[config.mk]
export PLATFORM = ihp-sg13g2
export DESIGN_NAME = morse_decoder
export DESIGN_NICKNAME = d
export VERILOG_FILES = /design/src/rtl/morse_decoder.sv
export SDC_FILE = /design/constraint.sdc
export NUM_CORES = 1
export LEC_CHECK = 0
export ABC_AREA = 0
export BUFFER_PORTS_ARGS = -buffer_cell sg13g2_buf_2
export CAP_MARGIN = 20
export CELL_PAD_IN_SITES_DETAIL_PLACEMENT = 0
export CELL_PAD_IN_SITES_GLOBAL_PLACEMENT = 2
export CORE_MARGIN = 24
export CORE_UTILIZATION = 44
export CTS_BUF_LIST = sg13g2_buf_16
export DETAILED_ROUTE_END_ITERATION = 10
export MAX_ROUTING_LAYER = Metal4
export PLACE_DENSITY_LB_ADDON = 0.08
export SLEW_MARGIN = 40
export SYNTH_ARGS = -nofsm -noshare
export SYNTH_HDL_FRONTEND = slang
export SYNTH_SLANG_ARGS = --single-unit
[constraint.sdc]
create_clock -name clock -period 3.1 [get_ports clock]
set_clock_uncertainty 0.1 [all_clocks]
set_input_delay 0.62 -clock clock [delete_from_list [all_inputs] [get_ports clock]]
set_output_delay 0.62 -clock clock [all_outputs]
set_load 0.01 [all_outputs]
[src/rtl/morse_decoder.sv]
// morse_decoder: measures mark/space durations on a single-bit morse line,
// classifies marks as dot or dash and decodes each symbol group into a 3-bit
// letter code (S=000 .. Z=111).
// Optional feature: define MORSE_DECODER_DEBOUNCE_EN to insert a level
// debouncer (DEBOUNCE_CYCLES stable cycles) between the synchroniser and the FSM.
module morse_decoder #(
    parameter int unsigned UNIT_CYCLES     = 25_000_000,
    parameter int unsigned DEBOUNCE_CYCLES = 500_000
) (
    input  logic       clock,
    input  logic       reset,
    input  logic       morse_in,
    output logic [2:0] letter,
    output logic       letter_valid,
    output logic       decode_error,
    output logic       busy
);
    localparam int unsigned      CNT_MAX  = 4 * UNIT_CYCLES;
    localparam int unsigned      CNT_W    = $clog2(CNT_MAX + 1);
    localparam logic [CNT_W-1:0] CNT_SAT  = CNT_W'(CNT_MAX);
    localparam logic [CNT_W-1:0] DASH_MIN = CNT_W'(2 * UNIT_CYCLES);
    localparam logic [CNT_W-1:0] GAP_LAST = CNT_W'(2 * UNIT_CYCLES - 1);

    // Reject configurations the timing logic cannot represent.
    if (UNIT_CYCLES < 1 || DEBOUNCE_CYCLES < 1) begin : g_bad_cfg
        $error("morse_decoder: UNIT_CYCLES and DEBOUNCE_CYCLES must be >= 1");
    end

    typedef enum logic [1:0] {
        ST_IDLE   = 2'd0,
        ST_MARK   = 2'd1,
        ST_SPACE  = 2'd2,
        ST_DECODE = 2'd3
    } state_e;

    // Map a completed group (symbols LSB-first, 1 = dash) to {hit, letter code}.
    function automatic logic [3:0] decode_group(input logic [3:0] pat, input logic [2:0] n);
        logic [3:0] res;
        case ({n, pat})
            {3'd3, 4'b0000}: res = {1'b1, 3'b000}; // S ...
            {3'd1, 4'b0001}: res = {1'b1, 3'b001}; // T -
            {3'd3, 4'b0100}: res = {1'b1, 3'b010}; // U ..-
            {3'd4, 4'b1000}: res = {1'b1, 3'b011}; // V ...-
            {3'd3, 4'b0110}: res = {1'b1, 3'b100}; // W .--
            {3'd4, 4'b1001}: res = {1'b1, 3'b101}; // X -..-
            {3'd4, 4'b1101}: res = {1'b1, 3'b110}; // Y -.--
            {3'd4, 4'b0011}: res = {1'b1, 3'b111}; // Z --..
            default:         res = {1'b0, 3'b000};
        endcase
        return res;
    endfunction

    logic sync1_q, sync_q;
    logic level_s;

    // Two-flop synchroniser for the asynchronous morse line.
    always_ff @(posedge clock or negedge reset) begin
        if (!reset) begin
            sync1_q <= 1'b0;
            sync_q  <= 1'b0;
        end else begin
            sync1_q <= morse_in;
            sync_q  <= sync1_q;
        end
    end

`ifdef MORSE_DECODER_DEBOUNCE_EN
    localparam int unsigned     DB_W    = $clog2(DEBOUNCE_CYCLES + 1);
    localparam logic [DB_W-1:0] DB_LAST = DB_W'(DEBOUNCE_CYCLES - 1);

    logic            filt_q, filt_d;
    logic [DB_W-1:0] db_cnt_q, db_cnt_d;

    // Adopt a new level only after it has been held for DEBOUNCE_CYCLES cycles.
    always_comb begin
        filt_d   = filt_q;
        db_cnt_d = db_cnt_q;
        if (sync_q == filt_q) begin
            db_cnt_d = '0;
        end else if (db_cnt_q == DB_LAST) begin
            filt_d   = sync_q;
            db_cnt_d = '0;
        end else begin
            db_cnt_d = db_cnt_q + DB_W'(1);
        end
    end

    // Debouncer state registers.
    always_ff @(posedge clock or negedge reset) begin
        if (!reset) begin
            filt_q   <= 1'b0;
            db_cnt_q <= '0;
        end else begin
            filt_q   <= filt_d;
            db_cnt_q <= db_cnt_d;
        end
    end

    assign level_s = filt_q;
`else
    assign level_s = sync_q;
`endif

    state_e           state_q, state_d;
    logic [CNT_W-1:0] count_q, count_d;
    logic [3:0]       pattern_q, pattern_d;
    logic [2:0]       sym_cnt_q, sym_cnt_d;
    logic             overflow_q, overflow_d;
    logic [2:0]       letter_q, letter_d;
    logic             letter_valid_q, letter_valid_d;
    logic             decode_error_q, decode_error_d;
    logic             busy_q, busy_d;
    logic [3:0]       group_s;

    // Next-state logic: duration counting, symbol capture and group decode.
    always_comb begin
        state_d        = state_q;
        count_d        = count_q;
        pattern_d      = pattern_q;
        sym_cnt_d      = sym_cnt_q;
        overflow_d     = overflow_q;
        letter_d       = letter_q;
        letter_valid_d = 1'b0;
        decode_error_d = 1'b0;
        group_s        = decode_group(pattern_q, sym_cnt_q);
        case (state_q)
            ST_IDLE: begin
                count_d = '0;
                if (level_s) begin
                    state_d = ST_MARK;
                end else begin
                    state_d = ST_IDLE;
                end
            end
            ST_MARK: begin
                if (level_s) begin
                    if (count_q != CNT_SAT) begin
                        count_d = count_q + CNT_W'(1);
                    end else begin
                        count_d = count_q;
                    end
                end else begin
                    // A fifth symbol is not stored; it only poisons the group.
                    if (sym_cnt_q == 3'd4) begin
                        overflow_d = 1'b1;
                    end else begin
                        pattern_d[sym_cnt_q[1:0]] = (count_q >= DASH_MIN);
                        sym_cnt_d = sym_cnt_q + 3'd1;
                    end
                    state_d = ST_SPACE;
                    count_d = '0;
                end
            end
            ST_SPACE: begin
                if (level_s) begin
                    state_d = ST_MARK;
                    count_d = '0;
                end else if (count_q == GAP_LAST) begin
                    // Gap just reached two units: the group is complete.
                    state_d = ST_DECODE;
                    count_d = count_q + CNT_W'(1);
                    if (group_s[3] && !overflow_q) begin
                        letter_d       = group_s[2:0];
                        letter_valid_d = 1'b1;
                    end else begin
                        decode_error_d = 1'b1;
                    end
                end else begin
                    count_d = count_q + CNT_W'(1);
                end
            end
            ST_DECODE: begin
                pattern_d  = 4'b0000;
                sym_cnt_d  = 3'd0;
                overflow_d = 1'b0;
                count_d    = '0;
                // A mark starting right now opens the next group without loss.
                if (level_s) begin
                    state_d = ST_MARK;
                end else begin
                    state_d = ST_IDLE;
                end
            end
            default: begin
                state_d    = ST_IDLE;
                count_d    = '0;
                pattern_d  = 4'b0000;
                sym_cnt_d  = 3'd0;
                overflow_d = 1'b0;
            end
        endcase
        busy_d = (state_d != ST_IDLE);
    end

    // State and registered-output flops.
    always_ff @(posedge clock or negedge reset) begin
        if (!reset) begin
            state_q        <= ST_IDLE;
            count_q        <= '0;
            pattern_q      <= 4'b0000;
            sym_cnt_q      <= 3'd0;
            overflow_q     <= 1'b0;
            letter_q       <= 3'b000;
            letter_valid_q <= 1'b0;
            decode_error_q <= 1'b0;
            busy_q         <= 1'b0;
        end else begin
            state_q        <= state_d;
            count_q        <= count_d;
            pattern_q      <= pattern_d;
            sym_cnt_q      <= sym_cnt_d;
            overflow_q     <= overflow_d;
            letter_q       <= letter_d;
            letter_valid_q <= letter_valid_d;
            decode_error_q <= decode_error_d;
            busy_q         <= busy_d;
        end
    end

    assign letter       = letter_q;
    assign letter_valid = letter_valid_q;
    assign decode_error = decode_error_q;
    assign busy         = busy_q;

endmodule
==> results of run 1 <==
[per-layer routing]
layer	wire (microns)	vias to the layer above
Metal1	-	941
Metal2	3598	780
Metal3	2710	35
Metal4	233	0
Metal5	0	-
[state kept, by name (all words and copies together) (netlist names), 2 cells and up]
register	count
count_q	27
letter	3
pattern_q	4
state_q	2
sym_cnt_q	3
[power groups by stage]
| stage | Clock, mW | Sequential [mW] | Combinational [mW] |
|---|---|---|---|
| floorplan | 0 | 0.843 | 0.0975 |
| global placement | 0 | 0.857 | 0.128 |
| detailed placement | 0 | 0.857 | 0.124 |
| CTS | 0.613 | 0.851 | 0.125 |
| global route | 0.635 | 0.855 | 0.143 |
| finish | 0.601 | 0.850 | 0.124 |
[layout make-up]
cell class	count	area [sq um]
clock buffers	9	408.2
clock inverters	3	16.33
fillers	531	4512
inverters	9	48.99
multi-input cells	189	1889
flip-flops and latches	45	2205
repair buffers	22	174.2
[metrics by stage]
stage | utilization [%] | cells | worst slack (ps)
2_1_floorplan | - | 253 | 1745
3_3_place_gp | 46.65 | 265 | 1453
3_5_place_dp | 46.65 | 265 | 1399
4_1_cts | 51.24 | 277 | 1541
5_1_grt | 51.24 | 277 | 1364
6_report | 51.24 | 277 | 1570
[kinds of logic (layout without fill, tap and decap cells)]
| family | after synthesis | count (layout) |
|---|---|---|
| AND/OR/NAND/NOR | 130 | 130 |
| flip-flops | 45 | 45 |
| AO/OA/AOI/OAI | 28 | 28 |
| XOR/XNOR | 27 | 27 |
| buffers and inverters | 19 | 43 |
| multiplexers | 4 | 4 |
[worst reg2reg max path: stages, from the launching register on]
cell      delay, ps
dfrbpq_1        240
buf_1           190
nand3b_1        130
and2_1          160
buf_1           160
buf_1           170
buf_1           190
nor2_1           70
[layout by cell type (no fill, tap or decap)]
master    netlist  layout
a21o_1          3       3
a21oi_1         7       7
a22oi_1         4       4
and2_1          5       5
and2_2          1       1
and4_1          4       4
buf_1           7      14
buf_16          0       9
buf_2           1       8
dfrbpq_1       45      45
inv_1           9      12
mux2_1          4       4
nand2_1        24      24
nand2_2         1       1
nand2b_1       11      11
nand3_1        13      13
nand3b_1        1       1
nand4_1         8       8
nor2_1         37      37
nor2_2          1       1
nor2b_1         5       5
nor3_1          7       7
nor4_1          6       6
nor4_2          1       1
o21ai_1        14      14
or2_1           2       2
or3_1           1       1
or4_1           2       2
xnor2_1        10      10
xor2_1         17      17
[worst max path at each step]
stage,depth (start not counted),slack [ps],from,to
detailed placement,4,1400,reset,pattern_q[1]
CTS,7,1540,state_q[1],count_q[2]
global placement,4,1450,reset,sym_cnt_q[1]
floorplan,8,1740,count_q[0],count_q[23]
global route,7,1360,state_q[1],count_q[2]
finish,7,1570,state_q[1],count_q[2]
==> summary.txt, run 1 <==
Synth
  • Top cell type by total area after synthesis: dfrbpq_1
  • Most used DFF post-synth: dfrbpq_1
  • Mapped Cells: 253
  • Post-synthesis area per instance: 16.76 sq um
  • Main combinational cell family by area after synthesis: simple AND/OR/NAND/NOR gates
  • XOR/XNOR Fraction of Synth Area: under 10%
  • Synth warn: 1
  • FF+latch count, synth: 45
  • Synth top area share: between 50% and 60%
  • Simple-Gate Fraction of Synth Area: 27.17%
  • Synth top area cells: dfrbpq_1, nor2_1, xor2_1
  • Most common cell in the netlist: dfrbpq_1
  • Seq/Total Area, Yosys: 51.99%
  • Synth top cells by count: dfrbpq_1, nor2_1, nand2_1, xor2_1, o21ai_1
  • Mux share of post-synthesis cell area: 1.712%
  • Number of library cell types mapped by synthesis: 31
  • Complex-gate fraction of the synthesized area: between 6 and 7%
  • Syn Nets: 256
  • Mapped cell area: 0.004240 sq mm

Global routing
  • First-pass GRT wire length: 11110 microns
  • Initial antenna violation count: 0
  • Total GRT Usage: between 6 and 7%
  • GR Layer Usage Metal4: 0%
  • GR Util Metal2: between 10% and 20%
  • Metal3 Use GR: under 10%
  • Global route overflow: 0
  • Vias in the first global route: 1842
  • Largest net degree at the start of global routing: 9
  • Busiest layer in global routing: Metal2

Layout
  • Layout Nets: 279
  • Diode count: 0
  • Synthesis-to-layout area growth: 11.81%
  • Share of cells above drive strength 1: 7.581%
  • Post-route cell area: ~0.0047 sq mm

Critical path
  • Crit path max-delay family: buffers and inverters
  • Worst Setup Start Kind: register
  • CP peak stage delay: ~240 ps
  • Cells along the critical path: buf_1, nand3b_1, and2_1, buf_1, buf_1, buf_1, nor2_1
  • Worst reg2reg path depth: 7
  • CP Max Fanout: 8
  • CP Class: reg -> reg
  • R2R setup slack: ~1600 ps
  • Most used cell, CP: buf_1
  • Setup crit end kind: register
  • Slowest CP cell: dfrbpq_1
  • WP data arrival: approximately 1500 ps
  • FF-to-FF Start: state_q[1]
  • R2R Path End: count_q[2]
  • CP Data Required Time: between 3000 and 4000 ps
  • Critical path buffer and inverter count: 4

STA
  • Rel. slew slack: 90.40%
  • Worst hold slack: 96.90 ps
  • Fin crit share: between 40% and 50%
  • Max Clock Freq: 0.6534 GHz
  • Max-fanout violation count: 0
  • # setup viols final: 0
  • Total negative slack: 0 ps
  • Max-slew violation count: 0
  • Final hold vios: 0
  • RSZ-0062 raised after global routing: no
  • Post-layout min period: roughly 1500 ps
  • Worst Tran Pin Value: roughly 240 ps

Routing
  • DRC errors left: 0
  • 1st-iter DRT viols: 82
  • DR pass1 iterations: 4
  • Post-route ant nets: 0
  • Post-Route WL: 6542 microns
  • Post-DR vias/cell: 6.339
  • Wire length per cell: 23.62 microns
  • Vias: roughly 1800

Power
  • Sw Ratio: 17.72%
  • Leak: between 300 and 400 nW
  • Pwr dens: roughly 330 mW/mm^2
  • Combinational share of power: 7.9%
  • Power after layout: about 1.6 mW
  • Sw power: 0.2792 mW
  • Maximum vdd drop: 3.253 mV
  • Clock share of power: 38.2%
  • Int Pwr: 1.296 mW
  • Sequential power share: 54.0%

Min path
  • WHS Endpoint: level_s
  • Hold WC Path Type: reg -> reg
  • Hold Crit Depth: 0
  • Hold Crit Start: sync1_q

Floorplanning
  • # Taps: 0
  • Row count: 25
  • Ports: 9
  • Starting Density: 45.82%
  • Die width: 146.2 microns
  • Die area: roughly 0.021 sq mm
  • Core footprint: about 0.009 sq mm
  • Die Ht: 146.2 microns

Clocking
  • Post_cts resized: 0
  • CTS Root Cell: buf_16
  • Max clock buf depth: 2
  • Buffer count from post-CTS setup fixing: 0
  • Inserted Clock Buffers: 9
  • CTS tree: done
  • # clock sinks: 45
  • Cts-stage hold buffer count: 0
  • Worst skew pair latency: 160 ps
  • # H-tree levels: 3
  • Reg clk slew, reported paths: ~20 ps

Status
  • Outcome: complete, no violations

Flow run
  • MaxCap Viol Count: 0

Placement
  • Final HPWL DP: just under 5000 microns
  • Placement Cell Area: ~0.0043 sq mm
  • Final Wtd Congestion: 0.5711
  • Port bufs: 8
Note: power is estimated with default switching activity, not from simulation.
==> run 2, diff against run 1 <==
Settings changed: ABC_AREA 0 to 1, CORE_UTILIZATION 44 to 36.
Clock period 3.1 ns to 1.4 ns, I/O delays scaled along.
==> run 2 against run 1 <==
Synthesized area is 0.39% higher. Register-to-register slack got worse by 1500 ps. Largest cell class unchanged. Sequential power grew 120%. Via count rose by 16%. Critical path type unchanged. Maximum frequency is 13% higher. Wire length up 14%.
==> summary.txt, run 2 <==
Status
  • Outcome: complete, no violations (unchanged)

Floorplanning
  • # Taps: 0 (unchanged)
  • Die area: 0.02457 sq mm (was 0.02136 sq mm)
  • Row count: 28 (was 25)
  • Die Ht: 156.7 microns (was 146.2 microns)
  • Ports: 9 (unchanged)
  • Die width: 156.7 microns (was 146.2 microns)
  • Starting Density: 37.07% (was 45.82%)
  • Core footprint: 0.01148 sq mm (was 0.009253 sq mm)

Power
  • Maximum vdd drop: 7.701 mV (was 3.253 mV)
  • Clock share of power: 38.6% (was 38.2%)
  • Leak: 416.0 nW (was 305.8 nW)
  • Sw power: 0.6034 mW (was 0.2792 mW)
  • Sw Ratio: 17.42% (was 17.72%)
  • Combinational share of power: 7.5% (was 7.9%)
  • Sequential power share: 53.9% (was 54.0%)
  • Pwr dens: 662.5 mW/mm^2 (was 332.3 mW/mm^2)
  • Int Pwr: 2.860 mW (was 1.296 mW)

Critical path
  • FF-to-FF Start: count_q[13] (was state_q[1])
  • Worst reg2reg path depth: 11 (was 7)
  • CP Max Fanout: 4 (was 8)
  • Setup crit end kind: register (unchanged)
  • Worst Setup Start Kind: register (unchanged)
  • CP Launch Point: count_q[13] (was state_q[1])
  • WP data arrival: 1300 ps (was 1470 ps)
  • CP Class: reg -> reg (unchanged)
  • CP Data Required Time: 1350 ps (was 3040 ps)
  • R2R Path End: letter[2] (was count_q[2])
  • Worst setup endpoint: letter[2] (was count_q[2])
  • R2R setup slack: 50 ps (was 1570 ps)

STA
  • Max Clock Freq: 0.7407 GHz (was 0.6534 GHz)
  • Worst Tran Pin Value: 231.0 ps (was 240.7 ps)
  • Max-fanout violation count: 0 (unchanged)
  • # setup viols final: 0 (unchanged)
  • Final hold vios: 0 (unchanged)
  • Fin crit share: 96.43% (was 49.37%)
  • Post-layout min period: 1350 ps (was 1530 ps)
  • Max-slew violation count: 0 (unchanged)
  • Rel. slew slack: 90.79% (was 90.40%)
  • Worst hold slack: 93.54 ps (was 96.90 ps)
  • RSZ-0062 raised after global routing: yes (was no)

Routing
  • Post-route ant nets: 0 (unchanged)
  • DR pass1 iterations: 4 (unchanged)
  • WL Metal2: 3641 microns (was 3598 microns)
  • Wire length per cell: 19.81 microns (was 23.62 microns)
  • Vias: 2045 (was 1756)
  • DRC errors left: 0 (unchanged)
  • 1st-iter DRT viols: 51 (was 82)
  • Wire length on Metal3: 3775 microns (was 2710 microns)
  • Post-Route WL: 7469 microns (was 6542 microns)
  • Post-DR vias/cell: 5.424 (was 6.339)
  • DR WL Metal4: 51 microns (was 233 microns)

Global routing
  • Initial antenna violation count: 0 (unchanged)
  • First-pass GRT wire length: 12570 microns (was 11110 microns)
  • Largest net degree at the start of global routing: 9 (unchanged)
  • Total GRT Usage: 6.237% (was 6.410%)
  • Vias in the first global route: 2212 (was 1842)
  • Global route overflow: 0 (unchanged)

Synth
  • Seq/Total Area, Yosys: 51.79% (was 51.99%)
  • Synth top cells by count: nand2_1, nor2_1, inv_1, dfrbpq_1, nor3_1 (was dfrbpq_1, nor2_1, nand2_1, xor2_1, o21ai_1)
  • Number of library cell types mapped by synthesis: 22 (was 31)
  • Mapped cell area: 0.004257 sq mm (was 0.004240 sq mm)
  • Synth top area cells: dfrbpq_1, nand2_1, nor2_1 (was dfrbpq_1, nor2_1, xor2_1)
  • FF+latch count, synth: 45 (unchanged)
  • Mapped Cells: 303 (was 253)
  • Synth warn: 1 (unchanged)
  • Syn Nets: 306 (was 256)
  • Post-synthesis area per instance: 14.05 sq um (was 16.76 sq um)
  • Most used DFF post-synth: dfrbpq_1 (unchanged)
  • Synth top area share: 51.79% (was 51.99%)
  • Top cell type by total area after synthesis: dfrbpq_1 (unchanged)
  • Most common cell in the netlist: nand2_1 (was dfrbpq_1)

Layout
  • Post-Route Utilization: 45.54% (was 51.24%)
  • Commonest non-fill, non-tap cell in the layout: nand2_1 (was dfrbpq_1)
  • Largest registers: count_q (27), pattern_q (4) (unchanged)
  • Most frequent cells in the layout: nand2_1, inv_1, buf_1 (was dfrbpq_1, nor2_1, nand2_1)
  • Share of cells above drive strength 1: 14.85% (was 7.581%)
  • Layout Nets: 379 (was 279)
  • Synthesis-to-layout area growth: 22.85% (was 11.81%)
  • Post-route cell area: 0.005229 sq mm (was 0.004741 sq mm)
  • Reg with most FFs: count_q (unchanged)
  • Diode count: 0 (unchanged)
  • Max reg flops: 27 (unchanged)

Clocking
  • CTS tree: done (unchanged)
  • CTS Root Cell: buf_16 (unchanged)
  • # H-tree levels: 3 (unchanged)
  • Worst skew pair latency: 160 ps (about the same)
  • Inserted Clock Buffers: 9 (unchanged)
  • Max clock buf depth: 2 (unchanged)
  • # clock sinks: 45 (unchanged)
  • Reg clk slew, reported paths: 20 ps (about the same)
  • Cts-stage hold buffer count: 0 (unchanged)

Placement
  • Placement Cell Area: 0.004629 sq mm (was 0.004316 sq mm)
  • Port bufs: 8 (unchanged)
  • Final HPWL DP: 5953 microns (was 4975 microns)
  • Final Wtd Congestion: 0.5383 (was 0.5711)

Min path
  • Hold WC Path Type: reg -> reg (unchanged)
  • Hold Crit Start: sync1_q (unchanged)

Flow run
  • MaxCap Viol Count: 0 (unchanged)
-- run 2: cell types whose count changed after synthesis, sizes merged, moves of 5 or more --
| cell | previous run | this run |
|---|---|---|
| nand3 | 13 | 18 |
| nand2 | 25 | 57 |
| xnor2 | 10 | 1 |
| nor2 | 38 | 53 |
| inv | 9 | 51 |
| nor3 | 7 | 28 |
| a21oi | 7 | 13 |
| xor2 | 17 | 0 |
| nand2b | 11 | 5 |
| buf | 10 | 2 |
-- run 2: logic make-up (layout without fill, tap and decap cells) --
| kind of cell | after synthesis | in the layout | share of synthesized area, % |
|---|---|---|---|
| AND/OR/NAND/NOR | 180 | 180 | 35.81 |
| buffers and inverters | 53 | 127 | 6.948 |
| flip-flops | 45 | 45 | 51.79 |
| AO/OA/AOI/OAI | 24 | 24 | 5.115 |
| XOR/XNOR | 1 | 1 | 0.3410 |
-- run 2: worst min path at each step --
stage | to | slack [ps] | cells past startpoint
2_1_floorplan | level_s | 80 | 0
3_3_place_gp | level_s | 90 | 0
3_5_place_dp | level_s | 90 | 0
4_1_cts | level_s | 90 | 0
5_1_grt | sync1_q | 90 | 1
6_report | level_s | 90 | 0
-- run 2: final cells by class --
type                            count  area (sq um)
Clock buffer                        9         408.2
Clock inverter                      3         16.33
Fill cell                         701          6252
Inverter                           51         284.9
Multi-Input combinational cell    205          1811
Sequential cell                    45          2208
Timing Repair Buffer               64         500.8
-- run 2: what timing repair did --
action,4_1_cts,5_1_grt
resized for setup,1,18
cloned,0,0
endpoints found under the setup margin,1,18
pin swaps,1,13
setup buffers,1,13
-- run 2: power by group through the flow --
stage	registers [mW]	clock network, mW	logic, mW
3_5_place_dp	1.88	0	0.258
3_3_place_gp	1.88	0	0.258
2_1_floorplan	1.87	0	0.157
4_1_cts	1.87	1.36	0.259
6_report	1.87	1.34	0.260
5_1_grt	1.87	1.42	0.302
-- run 2: per-stage QoR --
| step | setup slack (ps) | power, mW | TNS, ps | std cells |
|---|---|---|---|---|
| 2_1_floorplan | 104.2 | 2.030 | 0 | 303 |
| 3_3_place_gp | 3.397 | 2.137 | 0 | 351 |
| 3_5_place_dp | -24.80 | 2.137 | -24.80 | 351 |
| 4_1_cts | 23.22 | 3.489 | 0 | 364 |
| 5_1_grt | -66.55 | 3.593 | -150.0 | 377 |
| 6_report | 49.98 | 3.464 | 0 | 377 |
-- run 2: layer usage --
metal	global-route usage, %	vias up	share of wire, %
Metal1	-	1148	-
Metal3	8.218	14	51
Metal4	0	0	0.68
Metal5	-	-	0
Metal2	9.910	883	49
-- run 2: critical path: stages, from the launching register on --
cell	delay [ps]
dfrbpq_2	190
nand2_2	70
inv_2	40
nand3_1	80
buf_4	100
nor2_2	40
nand3_1	130
nor3_2	140
nand3_1	170
buf_1	110
nand2_1	30
nand2_1	40
==> run 3, diff against run 2 <==
Settings changed: SETUP_SLACK_MARGIN set to 0.2.
==> run 3 against run 2 <==
Critical path type unchanged. Sequential share of layout area down 3.8 points. Clock-buffer cell count unchanged. Register-to-register slack worse by 40 ps. Largest cell class unchanged.
==> summary.txt, run 3 (synthesis results as in run 2) <==
Critical path
  • Critical path buffer and inverter count: 9 (was 3)
  • WP data arrival: 1330 ps (was 1300 ps)
  • CP Class: reg -> reg (unchanged)
  • CP Data Required Time: 1340 ps (was 1350 ps)
  • Worst reg2reg path depth: 13 (was 11)
  • CP Max Fanout: 2 (was 4)
  • Setup crit end kind: register (unchanged)
  • CP peak stage delay: 180 ps (was 190 ps)
  • Cells along the critical path: nand2_2, buf_2, nor3_2, buf_1, buf_1, buf_1, buf_2, buf_2, buf_2, buf_1, buf_1, nand2_2, a21oi_2 (was nand2_2, inv_2, nand3_1, buf_4, nor2_2, nand3_1, nor3_2, nand3_1, buf_1, nand2_1, nand2_1)
  • Worst Setup Start Kind: register (unchanged)
  • FF-to-FF Start: count_q[14] (was count_q[13])
  • Most used cell, CP: buf_1 (was nand3_1)
  • Worst path depth: 13 (was 11)
  • Crit path max-delay family: buffers and inverters (was simple AND/OR/NAND/NOR gates)
  • Slowest CP cell: dfrbpq_2 (unchanged)
  • CP Launch Point: count_q[14] (was count_q[13])

Routing
  • DR pass1 iterations: 4 (unchanged)
  • 1st-iter DRT viols: 134 (was 51)
  • Post-route ant nets: 0 (unchanged)
  • WL Metal2: 4606 microns (was 3641 microns)
  • Post-Route WL: 8552 microns (was 7469 microns)
  • Vias: 2250 (was 2045)
  • DRC errors left: 0 (unchanged)
  • Wire length per cell: 20.17 microns (was 19.81 microns)
  • DR WL Metal4: 138 microns (was 51 microns)
  • Post-DR vias/cell: 5.307 (was 5.424)
  • Wire length on Metal3: 3808 microns (was 3775 microns)

Clocking
  • Cts-stage hold buffer count: 0 (unchanged)
  • # H-tree levels: 3 (unchanged)
  • Reg clk slew, reported paths: 20 ps (about the same)
  • CTS tree: done (unchanged)
  • Max clock buf depth: 2 (unchanged)
  • Worst skew pair latency: 160 ps (about the same)
  • # clock sinks: 45 (unchanged)
  • Inserted Clock Buffers: 9 (unchanged)
  • CTS Root Cell: buf_16 (unchanged)

Min path
  • Hold WC Path Type: reg -> reg (unchanged)
  • Hold Crit Depth: 0 (unchanged)
  • Hold Crit Start: sync1_q (unchanged)

Layout
  • Most frequent cells in the layout: buf_1, inv_1, nand2_1 (was nand2_1, inv_1, buf_1)
  • Post-route cell area: 0.005806 sq mm (was 0.005229 sq mm)
  • Layout Nets: 422 (was 379)
  • Synthesis-to-layout area growth: 36.40% (was 22.85%)
  • Commonest non-fill, non-tap cell in the layout: buf_1 (was nand2_1)
  • Max reg flops: 27 (unchanged)
  • Diode count: 0 (unchanged)
  • Share of cells above drive strength 1: 26.89% (was 14.85%)
  • Filler cells: 703 (was 701)
  • Largest registers: count_q (27), pattern_q (4) (unchanged)
  • Reg with most FFs: count_q (unchanged)

Global routing
  • Largest net degree at the start of global routing: 9 (unchanged)
  • Global route overflow: 0 (unchanged)
  • Vias in the first global route: 2284 (was 2212)
  • Total GRT Usage: 6.789% (was 6.237%)
  • Initial antenna violation count: 0 (unchanged)
  • First-pass GRT wire length: 13450 microns (was 12570 microns)

STA
  • Worst Tran Pin Value: 257.5 ps (was 231.0 ps)
  • Final hold vios: 0 (unchanged)
  • Max Clock Freq: 0.7215 GHz (was 0.7407 GHz)
  • Fin crit share: 99.00% (was 96.43%)
  • Rel. slew slack: 89.73% (was 90.79%)
  • Post-layout min period: 1386 ps (was 1350 ps)
  • RSZ-0062 raised after global routing: yes (unchanged)
  • Max-slew violation count: 0 (unchanged)
  • # setup viols final: 0 (unchanged)
  • Max-fanout violation count: 0 (unchanged)

Power
  • Leak: 380.9 nW (was 416.0 nW)
  • Pwr dens: 607.5 mW/mm^2 (was 662.5 mW/mm^2)
  • Power after layout: 3.527 mW (was 3.464 mW)
  • Maximum vdd drop: 5.785 mV (was 7.701 mV)

Floorplanning
  • Die Ht: 156.7 microns (unchanged)
  • Die width: 156.7 microns (unchanged)
  • Die area: 0.02457 sq mm (unchanged)
  • Row count: 28 (unchanged)
  • # Taps: 0 (unchanged)
  • Ports: 9 (unchanged)
  • Starting Density: 37.07% (unchanged)
  • Core footprint: 0.01148 sq mm (unchanged)

Placement
  • Placement Cell Area: 0.004589 sq mm (was 0.004629 sq mm)
  • Final Wtd Congestion: 0.5377 (was 0.5383)
  • Port bufs: 8 (unchanged)
  • Final HPWL DP: 5826 microns (was 5953 microns)

Status
  • Outcome: complete, no violations (unchanged)

Flow run
  • MaxCap Viol Count: 0 (unchanged)
==> run 3: changes by cell type in the layout (fill, tap and decap cells not counted), moves of 4 or more <==
cell,previous run,this run
buf_1,47,75
dfrbpq_1,43,31
dfrbpq_2,2,14
buf_2,16,27
nor2_1,44,35
nor2_2,9,18
nor3_1,21,12
nor3_2,7,16
inv_2,4,8
==> run 3: worst paths after layout <==
path | endpoint | slack, ps
worst min register to register | level_s | 90
worst max-delay path | count_q[18] | 10
min in group asynchronous | count_q[26] | 240
worst max register to register | count_q[18] | 10
max in group asynchronous | count_q[5] | 590
worst min-delay path | level_s | 90
==> run 3: report_power, final <==
part | switching [mW] | internal (mW)
Combinational | 0.174 | 0.103
Sequential | 0.0410 | 1.83
Clock | 0.427 | 0.949
Total | 0.642 | 2.89
==> run 3: metal layers <==
metal | GRT usage, % | vias to the layer above | part of all wire [%]
Metal1 | - | 1239 | -
Metal2 | 12.12 | 979 | 54
Metal3 | 7.856 | 32 | 45
Metal4 | 0.07493 | 0 | 1.6
Metal5 | - | - | 0
==> run 3: area by class of cell <==
class,count,area [sq um],area share (%)
multi-input cells,205,1952,33.62
clock buffers,9,408.2,7.031
flip-flops and latches,45,2230,38.41
repair buffers,107,880.0,15.16
inverters,51,297.6,5.125
clock inverters,7,38.10,0.6563
==> run 3: timing repair <==
item                                    in CTS  in global routing
setup buffers                               45                 21
pin swaps                                   16                 26
resized for setup                           29                 45
cloned                                       0                  0
endpoints found under the setup margin      30                 34
==> run 3: per-stage QoR <==
stage	setup slack, ps	cells	hold slack (ps)	TNS [ps]	utilization (%)
finish	14.02	424	89.92	0	50.57
global route	-92.52	424	88.25	-550.7	50.57
CTS	87.27	403	86.83	0	47.63
detailed placement	18.37	342	84.22	0	39.97
global placement	10.22	342	84.51	0	39.97
floorplan	114.4	303	83.58	0	-
